File: src/rtl/systolic1x2_ctrl.sv
// systolic1x2_ctrl: job sequencer for the systolic1x2 multiply-accumulate array.
// Clears the array, streams K operand beats into it, waits for the pipeline to
// drain, then holds the captured accumulators behind a valid/ready handshake.
//
// Parameters:
//   KW     - width of the job length field (max K = 2^KW-1)
//   DRAIN  - cycles waited after the last accepted beat before capture (>= 3)
// Ports:
//   clk, rst                  - clock, synchronous active-high reset
//   start, cfg_len            - job request and beat count K (IDLE only)
//   busy                      - high in every state except IDLE
//   in_valid/in_ready         - operand beat handshake
//   in_a0, in_a1, in_b0       - operand beat
//   arr_rst                   - array reset (rst or CLEAR state)
//   arr_a0, arr_a1, arr_b0    - registered array operands (a1 skewed one cycle)
//   arr_c0, arr_c1            - array accumulators
//   res_valid/res_ready       - result handshake
//   res_c0, res_c1            - captured results
// Optional feature (macro SYSTOLIC1X2_CTRL_CYCCNT_EN):
//   job_cycles                - saturating count of CLEAR/STREAM/DRAIN cycles

module systolic1x2_ctrl #(
    parameter int unsigned KW    = 5,
    parameter int unsigned DRAIN = 3
) (
    input  logic          clk,
    input  logic          rst,
    input  logic          start,
    input  logic [KW-1:0] cfg_len,
    output logic          busy,
    input  logic          in_valid,
    output logic          in_ready,
    input  logic [15:0]   in_a0,
    input  logic [15:0]   in_a1,
    input  logic [15:0]   in_b0,
    output logic          arr_rst,
    output logic [15:0]   arr_a0,
    output logic [15:0]   arr_a1,
    output logic [15:0]   arr_b0,
    input  logic [31:0]   arr_c0,
    input  logic [31:0]   arr_c1,
    output logic          res_valid,
    input  logic          res_ready,
    output logic [31:0]   res_c0,
    output logic [31:0]   res_c1
`ifdef SYSTOLIC1X2_CTRL_CYCCNT_EN
    ,
    output logic [15:0]   job_cycles
`endif
);

    localparam int unsigned OW  = 16;
    localparam int unsigned RW  = 32;
    localparam int unsigned DCW = (DRAIN > 1) ? $clog2(DRAIN) : 1;

    typedef enum logic [2:0] {
        ST_IDLE,
        ST_CLEAR,
        ST_STREAM,
        ST_DRAIN,
        ST_DONE
    } state_e;

    state_e          state_q;
    logic [KW-1:0]   len_q;
    logic [KW-1:0]   beat_cnt_q;
    logic [KW-1:0]   beat_cnt_d;
    logic [DCW-1:0]  drain_cnt_q;
    logic            busy_q;
    logic            in_ready_q;
    logic            res_valid_q;
    logic [RW-1:0]   res_c0_q;
    logic [RW-1:0]   res_c1_q;
    logic [OW-1:0]   arr_a0_q;
    logic [OW-1:0]   arr_a1_q;
    logic [OW-1:0]   arr_b0_q;
    logic [OW-1:0]   skew_q;
    logic            beat_acc;
    logic            beat_last;
    logic            drain_last;

    // Beat acceptance; in_ready_q is only ever set in STREAM.
    assign beat_acc   = in_valid & in_ready_q;
    assign beat_cnt_d = beat_cnt_q + KW'(1);
    assign beat_last  = (beat_cnt_d == len_q);
    assign drain_last = (drain_cnt_q == DCW'(DRAIN - 1));

    // Sequencer FSM with registered outputs.
    always_ff @(posedge clk) begin
        if (rst) begin
            state_q     <= ST_IDLE;
            len_q       <= '0;
            beat_cnt_q  <= '0;
            drain_cnt_q <= '0;
            busy_q      <= 1'b0;
            in_ready_q  <= 1'b0;
            res_valid_q <= 1'b0;
            res_c0_q    <= '0;
            res_c1_q    <= '0;
            arr_a0_q    <= '0;
            arr_a1_q    <= '0;
            arr_b0_q    <= '0;
            skew_q      <= '0;
        end else begin
            // The array accumulates every cycle, so non-beat cycles feed zeros.
            arr_a0_q <= beat_acc ? in_a0 : '0;
            arr_b0_q <= beat_acc ? in_b0 : '0;
            skew_q   <= beat_acc ? in_a1 : '0;
            // a1 lags one cycle to line up with the array's internal b pass-through.
            arr_a1_q <= skew_q;

            case (state_q)
                ST_IDLE: begin
                    if (start) begin
                        state_q    <= ST_CLEAR;
                        len_q      <= cfg_len;
                        beat_cnt_q <= '0;
                        busy_q     <= 1'b1;
                    end
                end
                ST_CLEAR: begin
                    // K==0 skips straight to draining a cleared, unfed array.
                    if (len_q == '0) begin
                        state_q     <= ST_DRAIN;
                        drain_cnt_q <= '0;
                    end else begin
                        state_q    <= ST_STREAM;
                        in_ready_q <= 1'b1;
                        beat_cnt_q <= '0;
                    end
                end
                ST_STREAM: begin
                    if (beat_acc) begin
                        beat_cnt_q <= beat_cnt_d;
                        if (beat_last) begin
                            state_q     <= ST_DRAIN;
                            in_ready_q  <= 1'b0;
                            drain_cnt_q <= '0;
                        end
                    end
                end
                ST_DRAIN: begin
                    if (drain_last) begin
                        res_c0_q    <= arr_c0;
                        res_c1_q    <= arr_c1;
                        res_valid_q <= 1'b1;
                        state_q     <= ST_DONE;
                    end else begin
                        drain_cnt_q <= drain_cnt_q + DCW'(1);
                    end
                end
                ST_DONE: begin
                    // start is deliberately ignored here, even on the handshake cycle.
                    if (res_ready) begin
                        res_valid_q <= 1'b0;
                        busy_q      <= 1'b0;
                        state_q     <= ST_IDLE;
                    end
                end
                default: begin
                    state_q    <= ST_IDLE;
                    busy_q     <= 1'b0;
                    in_ready_q <= 1'b0;
                end
            endcase
        end
    end

`ifdef SYSTOLIC1X2_CTRL_CYCCNT_EN
    logic [15:0] cyc_cnt_q;

    // Active-job cycle counter, saturating, held outside CLEAR/STREAM/DRAIN.
    always_ff @(posedge clk) begin
        if (rst) begin
            cyc_cnt_q <= '0;
        end else if (state_q == ST_IDLE && start) begin
            cyc_cnt_q <= '0;
        end else if ((state_q == ST_CLEAR || state_q == ST_STREAM || state_q == ST_DRAIN)
                     && cyc_cnt_q != 16'hFFFF) begin
            cyc_cnt_q <= cyc_cnt_q + 16'd1;
        end
    end

    assign job_cycles = cyc_cnt_q;
`endif

    // Array reset must follow rst in the same cycle, so it is a direct decode.
    assign arr_rst   = rst | (state_q == ST_CLEAR);
    assign busy      = busy_q;
    assign in_ready  = in_ready_q;
    assign res_valid = res_valid_q;
    assign res_c0    = res_c0_q;
    assign res_c1    = res_c1_q;
    assign arr_a0    = arr_a0_q;
    assign arr_a1    = arr_a1_q;
    assign arr_b0    = arr_b0_q;

endmodule
File: config.mk
export PLATFORM = ihp-sg13g2
export DESIGN_NAME = systolic1x2_ctrl
export DESIGN_NICKNAME = d
export VERILOG_FILES = /design/src/rtl/systolic1x2_ctrl.sv
export SDC_FILE = /design/constraint.sdc
export NUM_CORES = 1
export LEC_CHECK = 0
export ABC_AREA = 0
export BUFFER_PORTS_ARGS = -buffer_cell sg13g2_buf_4
export CAP_MARGIN = 10
export CORE_ASPECT_RATIO = 0.8
export CORE_MARGIN = 24
export CORE_UTILIZATION = 46
export CTS_BUF_LIST = sg13g2_buf_4 sg13g2_buf_8 sg13g2_buf_16
export DETAILED_ROUTE_END_ITERATION = 8
export GPL_TIMING_DRIVEN = 0
export HOLD_SLACK_MARGIN = 0.02
export PLACE_DENSITY_LB_ADDON = 0.3
export SYNTH_ARGS = -nofsm -noshare
export SYNTH_HDL_FRONTEND = slang
export SYNTH_SLANG_ARGS = --single-unit
File: constraint.sdc
create_clock -name clk -period 1 [get_ports clk]
set_input_delay 0.1 -clock clk [delete_from_list [all_inputs] [get_ports clk]]
set_output_delay 0.1 -clock clk [all_outputs]
set_load 0.02 [all_outputs]
Word-level counts from Yosys, hierarchy flattened
Cells that the tools add are included.
{ "op_classes": {"n_addsub": 2, "bitwise": 5, "n_mux": 25, "n_reduce_logical": 16, "eq_ne": 14} }
{ "ops": {"columns": ["operator", "n"], "rows": [
  ["2-bit inequality test, second input constant", 8],
  ["3-bit two-way mux", 5],
  ["5-bit two-way mux", 3],
  ["3-bit one-hot mux with 5 select lines", 1],
  ["5-bit one-hot mux with 3 select lines", 1],
  ["5-bit AND reduction", 2],
  ["2-bit two-way mux", 4],
  ["4-bit AND reduction", 2],
  ["1-bit two-way mux", 7],
  ["3-bit by 2-bit == test with 1-bit output, second input constant", 2],
  ["1-bit one-hot mux with 3 select lines", 2],
  ["2-bit one-hot mux with 3 select lines", 1],
  ["3-bit AND reduction", 2],
  ["3-bit nonzero test", 2],
  ["3-bit OR reduction", 2],
  ["5-bit by 1-bit adder with 5-bit output, second input constant", 1],
  ["5-bit == test", 1],
  ["5-bit logical NOT", 1],
  ["2-bit AND reduction", 2],
  ["3-bit by 1-bit == test with 1-bit output, second input constant", 1],
  ["3-bit == test, second input constant", 1],
  ["3-bit logical NOT", 1],
  ["1-bit inverter", 3],
  ["2-bit by 1-bit adder with 2-bit output, second input constant", 1],
  ["other kinds (6)", 6]
]} }
{ "word_totals": {"ff_bits": 146, "word_cells": 75, "output_inout_bits": 116, "input_bits": 122} }

Longest topological paths before layout
Gate-level depths: netlist of the first run.
{ "logic_depth": {"ltp_word": 5, "mapped_depth": 8, "depth_no_buf": 5} }

Worst setup path before layout of the first run
OpenSTA, ideal clock, no wires.
{ "synth_path": {"path_kind": "register -> register", "startpoint": "reg state_q[2]", "endpoint": "reg res_c0_q[13], in the netlist res_c0[13]", "stages_incl_launch_ff": 9, "synth_period_minus_slack_ns": 1.001, "path_buffers": 3, "setup_ns": 0.128, "slack_ns": -0.001, "arrival_ns": 0.872, "required_time_ns": 0.872, "cell_sequence": "dfrbpq_1 nand3b_1 nor2_2 and2_1 buf_8 buf_16 buf_16 nand2_2 a21oi_2"} }
{ "synth_via": {"elab_chain_cells": 2} }
{ "synth_lines": {"columns": ["element", "line_no", "source"], "rows": [
  ["from (decl)", "64", "state_e state_q;"],
  ["from (signal assigned)", "91", "state_q <= ST_IDLE;"],
  ["from (signal assigned)", "115", "state_q <= ST_CLEAR;"],
  ["from (signal assigned)", "124", "state_q <= ST_DRAIN;"],
  ["3-bit by 2-bit == test with 1-bit output", "112", "case (state_q)"],
  ["2-bit AND reduction (no source line)", null, null],
  ["to (signal assigned)", "144", "res_c0_q <= arr_c0;"],
  ["to (decl)", "72", "logic [RW-1:0] res_c0_q;"]
]} }
No other way between the ends.
A chain may end at the register's enable or synchronous reset.

Worst setup path after layout of the first run
{ "layout_path": {"startpoint": "reg state_q[2]", "endpoint": "reg res_c0_q[25], in the netlist res_c0[25]"} }
The elaborated chain is that of the path after synthesis.

==> results of run 1 <==
[power breakdown]
| part | total (mW) | switching, mW | internal, mW |
|---|---|---|---|
| clock | 7.06 | 2.28 | 4.79 |
| sequential | 8.17 | 0.0597 | 8.11 |
| combinational | 1.46 | 0.625 | 0.836 |
[worst paths after layout]
path	from	to	slack, ps	cells past startpoint
min	rst	skew_q[5]	70	4
min reg2reg	skew_q[7]	arr_a1[7]	260	1
max reg2reg	state_q[2]	res_c0[25]	-190	9
max	state_q[2]	res_c0[25]	-190	9
[timing repair]
item                                    in CTS  in global routing
setup buffers                               43                 34
pin swaps                                   64                 53
gates resized for setup                    129                135
endpoints found under the setup margin     130                120
hold buffers                               119                  0
endpoints found under the hold margin      121                  0
[Yosys cell counts]
| cell type | instances |
|---|---|
| sg13g2_or4_1 | 2 |
| sg13g2_nand2_1 | 97 |
| sg13g2_and2_2 | 2 |
| sg13g2_buf_4 | 6 |
| sg13g2_nor2b_1 | 26 |
| sg13g2_nor4_1 | 4 |
| sg13g2_or2_1 | 2 |
| sg13g2_and2_1 | 52 |
| sg13g2_and3_1 | 1 |
| sg13g2_nand2_2 | 39 |
| sg13g2_a21oi_1 | 32 |
| sg13g2_nor2b_2 | 1 |
| sg13g2_mux2_1 | 9 |
| sg13g2_xnor2_1 | 1 |
| sg13g2_nand3_1 | 3 |
| sg13g2_nor2_2 | 1 |
| sg13g2_a21o_1 | 4 |
| sg13g2_nor3_1 | 8 |
| sg13g2_nor2_1 | 6 |
| sg13g2_nand4_1 | 1 |
| sg13g2_buf_16 | 5 |
| sg13g2_buf_8 | 3 |
| sg13g2_a22oi_1 | 3 |
| sg13g2_xor2_1 | 1 |
| sg13g2_nand3b_1 | 5 |
| sg13g2_inv_1 | 8 |
| sg13g2_a21oi_2 | 40 |
| sg13g2_a221oi_1 | 4 |
| sg13g2_dfrbpq_1 | 146 |
| sg13g2_buf_2 | 4 |
| sg13g2_or3_1 | 2 |
| sg13g2_nand2b_1 | 3 |
| sg13g2_buf_1 | 15 |
| sg13g2_o21ai_1 | 4 |
| sg13g2_tiehi | 1 |
[sequential cells by signal, indices dropped and copies added (netlist names), 5 cells and up]
signal and count:
beat_cnt_q 5, res_c0 32, arr_b0 16, len_q 5, arr_a1 16, skew_q 16
res_c1 32, arr_a0 16
[cell type report]
| class | instances | area [µm²] | share of cell area, % |
|---|---|---|---|
| Sequential cell | 146 | 7171 | 33.38 |
| Timing Repair Buffer | 449 | 7000 | 32.59 |
| Multi-Input combinational cell | 353 | 3999 | 18.62 |
| Clock buffer | 49 | 1504 | 7.003 |
| Tie cell | 146 | 1060 | 4.933 |
| Buffer | 29 | 609.6 | 2.838 |
| Clock inverter | 14 | 76.20 | 0.3548 |
| Inverter | 8 | 59.88 | 0.2788 |
[per-stage QoR]
stage / area (µm²) / setup TNS [ps] / power, mW / util [%] / hold WS, ps
finish: 21480 / -10640 / 16.69 / 90.59 / 65.61
global route: 21480 / -15540 / 17.07 / 90.59 / 43.76
CTS: 20660 / -13640 / 16.28 / 87.11 / 34.36
detailed placement: 15960 / -54860 / 9.069 / 67.29 / 247.8
global placement: 15720 / -9541 / 9.036 / 66.31 / 247.9
floorplan: 12280 / 0 / 8.591 / - / 184.1
[per-layer routing]
layer | up-vias | global-route usage [%] | share of wire [%]
Metal2 | 3283 | 32.10 | 58
Metal1 | 3046 | - | -
Metal5 | - | 0 | 0.047
Metal4 | 4 | 0.3922 | 6.4
Metal3 | 373 | 15.25 | 36
[cells by family after synthesis]
logic type | Yosys count | synth area share (%)
other | 1 | 0.06463
AOI/OAI and AO/OA | 87 | 9.338
and+or+nand+nor | 255 | 20.08
xor gates and xnor gates | 2 | 0.2585
DFF | 146 | 63.69
muxes | 9 | 1.454
buffers and inverters | 41 | 5.106
[worst min-delay path, delay by kind of cell]
kind | cells | cell delay, ps
AND/OR/NAND/NOR | 2 | 120
buffers and inverters | 2 | 180
==> run_summary.xml, run 1 <==
<?xml version="1.0" encoding="UTF-8"?>
<metrics>
  <group name="detailed_routing">
    <metric name="metal4_length" unit="µm">2714</metric>
    <metric name="wl_metal2" unit="µm">24650</metric>
    <metric name="post_route_ant_nets" unit="">0</metric>
    <metric name="drt-total-wl" unit="µm">42730</metric>
    <metric name="via_count" unit="">6706</metric>
    <metric name="drt-wirelength-per-cell" unit="µm">35.79</metric>
    <metric name="drt_iter0_drc" unit="">649</metric>
    <metric name="drt_first_pass_iters" unit="">5</metric>
    <metric name="drc" unit="">0</metric>
    <metric name="metal3RoutedLength" unit="µm">15350</metric>
    <metric name="post_drt_via_cell_ratio" unit="">5.616</metric>
  </group>
  <group name="run_status">
    <metric name="violated_checks" unit="">fanout limit, setup timing</metric>
    <metric name="outcome" unit="">finished with violations</metric>
  </group>
  <group name="layout">
    <metric name="antenna_cells_inserted" unit="">0</metric>
    <metric name="fill_cells" unit="">540</metric>
    <metric name="most-common-layout-cells" unit="">sg13g2_buf_4 (241), sg13g2_tiehi (146), sg13g2_dfrbpq_1 (136)</metric>
    <metric name="layout.cells.most_common" unit="">sg13g2_buf_4</metric>
    <metric name="drive_gt1_share" unit="%">46.82</metric>
    <metric name="syn2layout_area_growth" unit="%">91.28</metric>
    <metric name="fin_nets" unit="">1304</metric>
    <metric name="fin_cells" unit="">1194</metric>
  </group>
  <group name="timing">
    <metric name="clock-skew-final" unit="ps">10.00</metric>
    <metric name="tightestPinTransition" unit="ps">327.8</metric>
    <metric name="final_period_minus_worst_setup_slack" unit="ps">1190</metric>
    <metric name="slew_viol_final" unit="">0</metric>
    <metric name="grt_setup_unrepaired" unit="">true</metric>
    <metric name="timing.fmax" unit="MHz">840.6</metric>
    <metric name="final.period_utilization" unit="%">119.0</metric>
    <metric name="timing.final.setup_violations" unit="">75</metric>
    <metric name="worst_slack" unit="ps">-189.7</metric>
    <metric name="hold_viol_final" unit="">0</metric>
    <metric name="fanout_violations" unit="">1</metric>
    <metric name="worst_slew_margin_rel" unit="%">86.93</metric>
  </group>
  <group name="floorplanning">
    <metric name="die_x" unit="µm">222.7</metric>
    <metric name="die_height" unit="µm">187.7</metric>
    <metric name="die-area" unit="µm²">41810</metric>
    <metric name="row_count" unit="">36</metric>
    <metric name="num_io_pins" unit="">238</metric>
    <metric name="core" unit="µm²">23710</metric>
    <metric name="taps" unit="">0</metric>
    <metric name="initial_utilization" unit="%">47.36</metric>
  </group>
  <group name="synthesis">
    <metric name="yosys.cell_types.count" unit="">35</metric>
    <metric name="synth.ff_latch_count" unit="">146</metric>
    <metric name="synth_top_area_share" unit="%">63.69</metric>
    <metric name="sequential_element_share_of_the_synthesized_area" unit="%">63.69</metric>
    <metric name="post_synth_instance_area" unit="µm²">11230</metric>
    <metric name="syn_area_per_cell" unit="µm²">20.76</metric>
    <metric name="synth_largest_area_cell" unit="">sg13g2_dfrbpq_1</metric>
    <metric name="ys_warn_count" unit="">1</metric>
    <metric name="yosys-top-cells-area" unit="">sg13g2_dfrbpq_1 (64%), sg13g2_nand2_1 (6.3%), sg13g2_a21oi_2 (5.2%)</metric>
    <metric name="post_synth_inst_count" unit="">541</metric>
  </group>
  <group name="run">
    <metric name="cap_viol_max_count" unit="">0</metric>
  </group>
  <group name="setup_path">
    <metric name="worst_path_max_delay_cell" unit="">sg13g2_dfrbpq_2</metric>
    <metric name="critical_path_s_most_frequent_cell" unit="">sg13g2_buf_16</metric>
    <metric name="cpLargestDelayFamily" unit="">simple AND/OR/NAND/NOR gates</metric>
    <metric name="element_type_at_the_critical_path_start" unit="">register</metric>
    <metric name="crit_path_end_kind" unit="">register</metric>
    <metric name="crit_path_max_fanout" unit="">6</metric>
    <metric name="cp.buffers_inverters" unit="">4</metric>
    <metric name="setup.worst_path.class" unit="">reg -&gt; reg</metric>
    <metric name="critPathRequiredTime" unit="ps">1240</metric>
    <metric name="max_stage_delay" unit="ps">190</metric>
    <metric name="worst-endpoint-arrival" unit="ps">1430</metric>
    <metric name="path_cells" unit="">nand3b_1 &gt; nor2_2 &gt; and2_2 &gt; buf_16 &gt; buf_16 &gt; buf_16 &gt; buf_1 &gt; nand2_2 &gt; a21oi_2</metric>
  </group>
  <group name="cts">
    <metric name="clk_pin_slew" unit="ps">30</metric>
    <metric name="worstSkewPairLatency" unit="ps">380</metric>
    <metric name="cts_buffer_depth" unit="">3</metric>
    <metric name="cts_tree" unit="">built</metric>
    <metric name="cts-buffers-inserted" unit="">49</metric>
    <metric name="cts_max_level" unit="">5</metric>
    <metric name="clk_root_buffer_cell" unit="">sg13g2_buf_8</metric>
    <metric name="cts.sink_count" unit="">146</metric>
  </group>
  <group name="placement">
    <metric name="port-buffer-count" unit="">237</metric>
    <metric name="place_congestion" unit="">0.5662</metric>
    <metric name="dpl.hpwl" unit="µm">21660</metric>
    <metric name="dp_worst_setup_slack" unit="ps">-885.5</metric>
    <metric name="numPlacedInstances" unit="">955</metric>
  </group>
  <group name="hold_path">
    <metric name="timing.hold.worst.class" unit="">in -&gt; reg</metric>
  </group>
  <group name="global_route">
    <metric name="grt.overflow.total" unit="">0</metric>
    <metric name="grt_max_degree" unit="">17</metric>
    <metric name="grt.total_usage" unit="%">11.51</metric>
    <metric name="grt_pass1_vias" unit="">6305</metric>
    <metric name="grt_first_pass_wirelength" unit="µm">52910</metric>
    <metric name="antenna_found_initial" unit="">0</metric>
  </group>
  <group name="power_and_ir_drop">
    <metric name="vdd.ir_drop.worst" unit="V">0.01497</metric>
    <metric name="power_density" unit="nW/µm²">777.0</metric>
    <metric name="p_leak" unit="nW">433.5</metric>
  </group>
</metrics>
(Power assumes the default switching activity.)
==> run 2: changes to the inputs <==
--- a/config.mk
+++ b/config.mk
@@ -10,7 +10,7 @@
 export CAP_MARGIN = 10
 export CORE_ASPECT_RATIO = 0.8
 export CORE_MARGIN = 24
-export CORE_UTILIZATION = 46
+export CORE_UTILIZATION = 51
 export CTS_BUF_LIST = sg13g2_buf_4 sg13g2_buf_8 sg13g2_buf_16
 export DETAILED_ROUTE_END_ITERATION = 8
 export GPL_TIMING_DRIVEN = 0
==> constraint.sdc (replaced) <==
create_clock -name clk -period 1.2 [get_ports clk]
set_input_delay 0.12 -clock clk [delete_from_list [all_inputs] [get_ports clk]]
set_output_delay 0.12 -clock clk [all_outputs]
set_load 0.02 [all_outputs]
==> run_summary.xml, run 2 (synthesized netlist as in run 1, its figures left out) <==
<?xml version="1.0" encoding="UTF-8"?>
<metrics>
  <group name="run_status">
    <metric name="outcome" unit="">finished with violations</metric>
    <metric name="violated_checks" unit="">fanout limit, setup timing</metric>
  </group>
  <group name="floorplanning">
    <metric name="taps" unit="">0</metric>
    <metric name="row_count" unit="">34</metric>
    <metric name="num_io_pins" unit="">238</metric>
    <metric name="core" unit="µm²">21280</metric>
    <metric name="die-area" unit="µm²">38660</metric>
    <metric name="die_x" unit="µm">213.9</metric>
    <metric name="initial_utilization" unit="%">52.76</metric>
    <metric name="die_height" unit="µm">180.7</metric>
  </group>
  <group name="setup_path">
    <metric name="worst-endpoint-arrival" unit="ps">1580</metric>
    <metric name="crit_path_end_kind" unit="">register</metric>
    <metric name="worst_path_max_delay_cell" unit="">sg13g2_dfrbpq_2</metric>
    <metric name="crit-reg2reg-launch" unit="">state_q[2]</metric>
    <metric name="setup.worst_path.class" unit="">reg -&gt; reg</metric>
    <metric name="critical_path_s_most_frequent_cell" unit="">sg13g2_buf_2</metric>
    <metric name="element_type_at_the_critical_path_start" unit="">register</metric>
    <metric name="path_cells" unit="">buf_8 &gt; nand3b_1 &gt; nor2_2 &gt; nand2_2 &gt; buf_1 &gt; buf_2 &gt; buf_2 &gt; nand2_1 &gt; a21oi_2</metric>
    <metric name="worst_r2r_dst" unit="">res_c1[18]</metric>
    <metric name="crit_path_max_fanout" unit="">8</metric>
    <metric name="critPathRequiredTime" unit="ps">1440</metric>
    <metric name="timing.reg2reg.worst_path_depth" unit="">9</metric>
    <metric name="r2r_slack" unit="ps">-140</metric>
    <metric name="max_stage_delay" unit="ps">190</metric>
    <metric name="cp.buffers_inverters" unit="">4</metric>
    <metric name="cpLargestDelayFamily" unit="">simple AND/OR/NAND/NOR gates</metric>
  </group>
  <group name="layout">
    <metric name="fin_nets" unit="">1274</metric>
    <metric name="fill_cells" unit="">295</metric>
    <metric name="most-common-layout-cells" unit="">sg13g2_buf_4 (249), sg13g2_tiehi (146), sg13g2_dfrbpq_1 (141)</metric>
    <metric name="fin_cells" unit="">1164</metric>
    <metric name="antenna_cells_inserted" unit="">0</metric>
    <metric name="final-seq-area" unit="µm²">7161</metric>
    <metric name="layout.cells.most_common" unit="">sg13g2_buf_4</metric>
    <metric name="syn2layout_area_growth" unit="%">82.19</metric>
    <metric name="multi_input_area" unit="µm²">3723</metric>
    <metric name="drive_gt1_share" unit="%">40.46</metric>
  </group>
  <group name="placement">
    <metric name="port-buffer-count" unit="">237</metric>
    <metric name="dpl.hpwl" unit="µm">22830</metric>
    <metric name="dp_worst_setup_slack" unit="ps">-689.0</metric>
    <metric name="numPlacedInstances" unit="">955</metric>
    <metric name="place_congestion" unit="">0.5936</metric>
  </group>
  <group name="hold_path">
    <metric name="min-delay-start" unit="">rst</metric>
    <metric name="timing.hold.worst.class" unit="">in -&gt; reg</metric>
    <metric name="hold-path-cell-count" unit="">4</metric>
    <metric name="worstHoldEndpoint" unit="">skew_q[1]</metric>
  </group>
  <group name="timing">
    <metric name="hold_viol_final" unit="">0</metric>
    <metric name="worst_slew_margin_rel" unit="%">87.77</metric>
    <metric name="grt_setup_unrepaired" unit="">true</metric>
    <metric name="clock-skew-final" unit="ps">12.13</metric>
    <metric name="final.period_utilization" unit="%">111.8</metric>
    <metric name="fanout_violations" unit="">1</metric>
    <metric name="timing.final.setup_violations" unit="">76</metric>
    <metric name="tightestPinTransition" unit="ps">306.6</metric>
    <metric name="slew_viol_final" unit="">0</metric>
    <metric name="worst_slack" unit="ps">-142.1</metric>
    <metric name="setup_tns" unit="ps">-6374</metric>
    <metric name="timing.fmax" unit="MHz">745.1</metric>
    <metric name="final_period_minus_worst_setup_slack" unit="ps">1342</metric>
  </group>
  <group name="power_and_ir_drop">
    <metric name="clock_group_share_of_total_power" unit="%">43.0</metric>
    <metric name="comb_power_share" unit="%">8.4</metric>
    <metric name="power.switching_fraction" unit="%">18.92</metric>
    <metric name="vdd.ir_drop.worst" unit="V">0.01280</metric>
    <metric name="cellInternalPower" unit="mW">11.37</metric>
    <metric name="pwr-share-seq" unit="%">48.6</metric>
    <metric name="p_leak" unit="nW">348.1</metric>
    <metric name="power_density" unit="nW/µm²">685.3</metric>
    <metric name="power_switching" unit="mW">2.653</metric>
  </group>
  <group name="detailed_routing">
    <metric name="drt-total-wl" unit="µm">49940</metric>
    <metric name="via_count" unit="">7418</metric>
    <metric name="drc" unit="">0</metric>
    <metric name="post_route_ant_nets" unit="">0</metric>
    <metric name="post_drt_via_cell_ratio" unit="">6.373</metric>
    <metric name="drt_iter0_drc" unit="">950</metric>
    <metric name="drt_first_pass_iters" unit="">5</metric>
    <metric name="drt-wirelength-per-cell" unit="µm">42.90</metric>
  </group>
  <group name="global_route">
    <metric name="antenna_found_initial" unit="">0</metric>
    <metric name="grt_first_pass_wirelength" unit="µm">59050</metric>
    <metric name="grt.overflow.total" unit="">0</metric>
    <metric name="grt.total_usage" unit="%">13.94</metric>
    <metric name="grt_max_degree" unit="">17</metric>
    <metric name="grt_pass1_vias" unit="">6753</metric>
  </group>
  <group name="cts">
    <metric name="cts-buffers-inserted" unit="">49</metric>
    <metric name="cts_buffer_depth" unit="">3</metric>
    <metric name="cts_tree" unit="">built</metric>
    <metric name="cts.sink_count" unit="">146</metric>
    <metric name="clk_root_buffer_cell" unit="">sg13g2_buf_8</metric>
    <metric name="cts_max_level" unit="">5</metric>
    <metric name="worstSkewPairLatency" unit="ps">380</metric>
    <metric name="clk_pin_slew" unit="ps">30</metric>
  </group>
  <group name="run">
    <metric name="cap_viol_max_count" unit="">0</metric>
  </group>
</metrics>
==> run 2: area by class of cell <==
cell class / count / share of cell area, %
Sequential cell: 146 / 35.00
Timing Repair Buffer: 415 / 30.84
Multi-Input combinational cell: 353 / 18.20
Clock buffer: 49 / 7.352
Tie cell: 146 / 5.179
Buffer: 33 / 2.820
Clock inverter: 14 / 0.3725
Inverter: 8 / 0.2394
==> run 2: worst max path at each step <==
stage	startpoint	endpoint	slack, ps	cells after the start
floorplan	state_q[2]	res_c0[13]	200	8
global placement	rst	res_c1[4]	90	5
detailed placement	state_q[2]	res_c1[7]	-690	11
CTS	state_q[2]	res_c1[7]	-60	11
global route	len_q[2]	drain_cnt_q[0]	-210	8
finish	state_q[2]	res_c1[18]	-140	9
==> run 2: routing by layer <==
layer   part of all wire, %  GRT usage, %  vias up  routed length [µm]
Metal3                   35         18.23      748               17430
Metal1                    -             -     2980                   -
Metal4                   14         1.251       21                6866
Metal2                   51         38.53     3669               25500
Metal5                 0.28             0        -                 141
==> run 2: repair_timing <==
item,in CTS,in global routing
pin swaps,40,18
setup buffers,16,15
hold buffers,118,0
cloned,0,0
setup endpoints to repair,79,93
resized for setup,54,70
hold endpoints to repair,119,0
==> run 2: power by group through the flow <==
stage	sequential, mW	combinational [mW]	clock, mW
after floorplan	6.87	0.287	0
after global placement	6.84	0.680	0
after detailed placement	6.85	0.714	0
after CTS	6.80	0.989	5.74
after global routing	6.82	1.22	6.19
final	6.82	1.17	6.03
==> run 2: worst register-to-register path, delay by kind of cell, from the launching register on <==
| family | cells | stage delay, ps |
|---|---|---|
| simple gates | 4 | 510 |
| buf+inv | 4 | 420 |
| flops | 1 | 190 |
| compound gates | 1 | 100 |
==> run 2: per-stage QoR <==
step	utilization [%]	cell area, µm²	hold slack, ps	power (mW)
after detailed placement	74.96	15950	248.3	7.563
after floorplan	-	12280	204.1	7.159
final	96.13	20460	74.51	14.02
after global routing	96.13	20460	32.65	14.23
after CTS	93.65	19930	24.15	13.52
after global placement	73.87	15720	247.4	7.524
==> run 3: changes to the inputs <==
--- a/config.mk
+++ b/config.mk
@@ -8,9 +8,11 @@
 export ABC_AREA = 0
 export BUFFER_PORTS_ARGS = -buffer_cell sg13g2_buf_4
 export CAP_MARGIN = 10
+export CELL_PAD_IN_SITES_DETAIL_PLACEMENT = 0
+export CELL_PAD_IN_SITES_GLOBAL_PLACEMENT = 1
 export CORE_ASPECT_RATIO = 0.8
 export CORE_MARGIN = 24
-export CORE_UTILIZATION = 51
+export CORE_UTILIZATION = 40
 export CTS_BUF_LIST = sg13g2_buf_4 sg13g2_buf_8 sg13g2_buf_16
 export DETAILED_ROUTE_END_ITERATION = 8
 export GPL_TIMING_DRIVEN = 0
==> run_summary.xml, run 3 (synthesized netlist as in run 1, its figures left out) <==
<?xml version="1.0" encoding="UTF-8"?>
<metrics>
  <group name="run_status">
    <metric name="outcome" unit="">finished with violations</metric>
    <metric name="violated_checks" unit="">fanout limit</metric>
  </group>
  <group name="cts">
    <metric name="clk_pin_slew" unit="ps">30</metric>
    <metric name="cts_max_level" unit="">5</metric>
    <metric name="cts_tree" unit="">built</metric>
    <metric name="cts.sink_count" unit="">146</metric>
    <metric name="worstSkewPairLatency" unit="ps">380</metric>
    <metric name="cts-buffers-inserted" unit="">49</metric>
    <metric name="cts_buffer_depth" unit="">3</metric>
    <metric name="clk_root_buffer_cell" unit="">sg13g2_buf_8</metric>
  </group>
  <group name="global_route">
    <metric name="antenna_found_initial" unit="">0</metric>
    <metric name="grt_first_pass_wirelength" unit="µm">47300</metric>
    <metric name="grt.total_usage" unit="%">9.158</metric>
    <metric name="grt_max_degree" unit="">17</metric>
    <metric name="grt_pass1_vias" unit="">6061</metric>
    <metric name="grt.overflow.total" unit="">0</metric>
  </group>
  <group name="setup_path">
    <metric name="crit-reg2reg-launch" unit="">state_q[2]</metric>
    <metric name="critPathRequiredTime" unit="ps">1080</metric>
    <metric name="setup.worst_path.class" unit="">reg -&gt; out</metric>
    <metric name="cpLargestDelayFamily" unit="">buffers and inverters</metric>
    <metric name="timing.reg2reg.worst_path_depth" unit="">9</metric>
    <metric name="worst_r2r_dst" unit="">res_c0[29]</metric>
    <metric name="worstSetupPathDepth" unit="">5</metric>
    <metric name="crit_path_max_fanout" unit="">8</metric>
    <metric name="worst-endpoint-arrival" unit="ps">1010</metric>
    <metric name="worst_path_max_delay_cell" unit="">sg13g2_dfrbpq_2</metric>
    <metric name="critical_path_s_most_frequent_cell" unit="">sg13g2_buf_4</metric>
    <metric name="cp.buffers_inverters" unit="">4</metric>
    <metric name="max_stage_delay" unit="ps">190</metric>
    <metric name="r2r_slack" unit="ps">80</metric>
    <metric name="element_type_at_the_critical_path_start" unit="">register</metric>
    <metric name="crit_path_end_kind" unit="">output port</metric>
    <metric name="path_cells" unit="">buf_4 &gt; buf_4 &gt; inv_2 &gt; a21o_1 &gt; buf_4</metric>
  </group>
  <group name="floorplanning">
    <metric name="num_io_pins" unit="">238</metric>
    <metric name="taps" unit="">0</metric>
    <metric name="die_x" unit="µm">235.3</metric>
    <metric name="die_height" unit="µm">197.9</metric>
    <metric name="core" unit="µm²">26890</metric>
    <metric name="initial_utilization" unit="%">41.76</metric>
    <metric name="die-area" unit="µm²">46560</metric>
    <metric name="row_count" unit="">38</metric>
  </group>
  <group name="run">
    <metric name="cap_viol_max_count" unit="">0</metric>
  </group>
  <group name="hold_path">
    <metric name="timing.hold.worst.class" unit="">in -&gt; reg</metric>
    <metric name="worstHoldEndpoint" unit="">skew_q[2]</metric>
    <metric name="hold-path-cell-count" unit="">4</metric>
    <metric name="min-delay-start" unit="">rst</metric>
  </group>
  <group name="placement">
    <metric name="place_congestion" unit="">0.6097</metric>
    <metric name="dp_worst_setup_slack" unit="ps">-693.4</metric>
    <metric name="port-buffer-count" unit="">237</metric>
    <metric name="dpl.hpwl" unit="µm">22760</metric>
    <metric name="placed_cell_area" unit="µm²">15950</metric>
  </group>
  <group name="timing">
    <metric name="tightestPinTransition" unit="ps">271.7</metric>
    <metric name="fanout_violations" unit="">1</metric>
    <metric name="worst_slack" unit="ps">71.10</metric>
    <metric name="timing.final.setup_violations" unit="">0</metric>
    <metric name="timing.fmax" unit="MHz">885.8</metric>
    <metric name="final_period_minus_worst_setup_slack" unit="ps">1129</metric>
    <metric name="hold_slack" unit="ps">47.58</metric>
    <metric name="worst_slew_margin_rel" unit="%">89.17</metric>
    <metric name="grt_setup_unrepaired" unit="">true</metric>
    <metric name="final.period_utilization" unit="%">94.07</metric>
    <metric name="hold_viol_final" unit="">0</metric>
    <metric name="clock-skew-final" unit="ps">6.943</metric>
    <metric name="slew_viol_final" unit="">0</metric>
  </group>
  <group name="detailed_routing">
    <metric name="via_count" unit="">5607</metric>
    <metric name="routed.top_layer" unit="">Metal4</metric>
    <metric name="metal4_length" unit="µm">418</metric>
    <metric name="drt-wirelength-per-cell" unit="µm">27.66</metric>
    <metric name="drt_iter0_drc" unit="">200</metric>
    <metric name="drc" unit="">0</metric>
    <metric name="metal3RoutedLength" unit="µm">13760</metric>
    <metric name="wl_metal2" unit="µm">17760</metric>
    <metric name="drt_first_pass_iters" unit="">4</metric>
    <metric name="drt-total-wl" unit="µm">31940</metric>
    <metric name="post_drt_via_cell_ratio" unit="">4.855</metric>
    <metric name="post_route_ant_nets" unit="">0</metric>
  </group>
  <group name="power_and_ir_drop">
    <metric name="p_leak" unit="nW">662.3</metric>
    <metric name="vdd.ir_drop.worst" unit="V">0.01438</metric>
    <metric name="fin_total_pwr" unit="mW">13.57</metric>
    <metric name="power_density" unit="nW/µm²">681.4</metric>
  </group>
  <group name="layout">
    <metric name="drive_gt1_share" unit="%">36.36</metric>
    <metric name="most-common-layout-cells" unit="">sg13g2_buf_4 (249), sg13g2_tiehi (146), sg13g2_dfrbpq_1 (142)</metric>
    <metric name="fill_cells" unit="">1066</metric>
    <metric name="fin_nets" unit="">1265</metric>
    <metric name="antenna_cells_inserted" unit="">0</metric>
    <metric name="postLayoutCoreUtil" unit="%">74.09</metric>
    <metric name="layout.cells.most_common" unit="">sg13g2_buf_4</metric>
    <metric name="finish.instance_area" unit="µm²">19920</metric>
    <metric name="syn2layout_area_growth" unit="%">77.41</metric>
  </group>
</metrics>
==> run 3: changes by cell type in the layout (fill, tap and decap cells not counted), moves of 2 or more <==
cell,previous run,this run
sg13g2_nand2_1,74,94
sg13g2_nand2_2,62,42
sg13g2_a21oi_1,15,32
sg13g2_a21oi_2,57,40
sg13g2_buf_16,31,25
sg13g2_buf_8,43,40
sg13g2_nor4_1,1,3
sg13g2_nor4_2,3,1
==> run 3: how the worst max path moves through the flow <==
stage | slack [ps] | to | from
floorplan | 200 | res_c0[13] | state_q[2]
global placement | 20 | arr_a0[13] | in_ready
detailed placement | -690 | res_c1[9] | state_q[2]
finish | 70 | arr_rst | state_q[1]
global route | -6 | res_c0[23] | state_q[2]
CTS | -30 | res_c0[21] | state_q[2]
==> run 3: worst register-to-register path, stage by stage, from the launching register on <==
cell and delay [ps]:
sg13g2_dfrbpq_2 190, sg13g2_nand3b_1 150, sg13g2_nor2_2 100, sg13g2_nand2_2 80, sg13g2_buf_8 90, sg13g2_buf_8 80, sg13g2_buf_4 80, sg13g2_buf_4 90
sg13g2_nand2_1 60, sg13g2_a21oi_2 60
==> run 3: metrics by stage <==
| stage | cells | TNS (ps) |
|---|---|---|
| after floorplan | 686 | 0 |
| after global placement | 923 | 0 |
| after detailed placement | 955 | -36440 |
| after CTS | 1146 | -180.7 |
| after global routing | 1155 | -22.82 |
| final | 1155 | 0 |
==> run 3: power breakdown <==
| group | internal [mW] | switching (mW) | total, mW |
|---|---|---|---|
| clock network | 3.98 | 1.76 | 5.74 |
| registers | 6.75 | 0.0453 | 6.80 |
| logic | 0.616 | 0.416 | 1.03 |
==> run 3: cell type report <==
type	instances	area [µm²]	area share [%]
timing repair buffer	406	6011	30.17
tie	146	1060	5.319
buffer	33	540.7	2.714
inverter	8	45.36	0.2277
clock buffer	49	1504	7.550
sequential	146	7160	35.94
multi-input combinational	353	3525	17.70
clock inverter	14	76.20	0.3825
==> run 3: repair_timing <==
action                                  4_1_cts  5_1_grt
pin swaps                                    13        8
endpoints found under the setup margin       85       83
hold endpoints to repair                    120        0
resized for setup                            45       16
setup buffers                                 9       11
hold buffers                                119        0
==> run 3: layer usage <==
layer   vias to the layer above  GRT usage (%)
Metal4                        0         0.1218
Metal3                       73          14.38
Metal5                        -              0
Metal1                     2966              -
Metal2                     2568          23.01
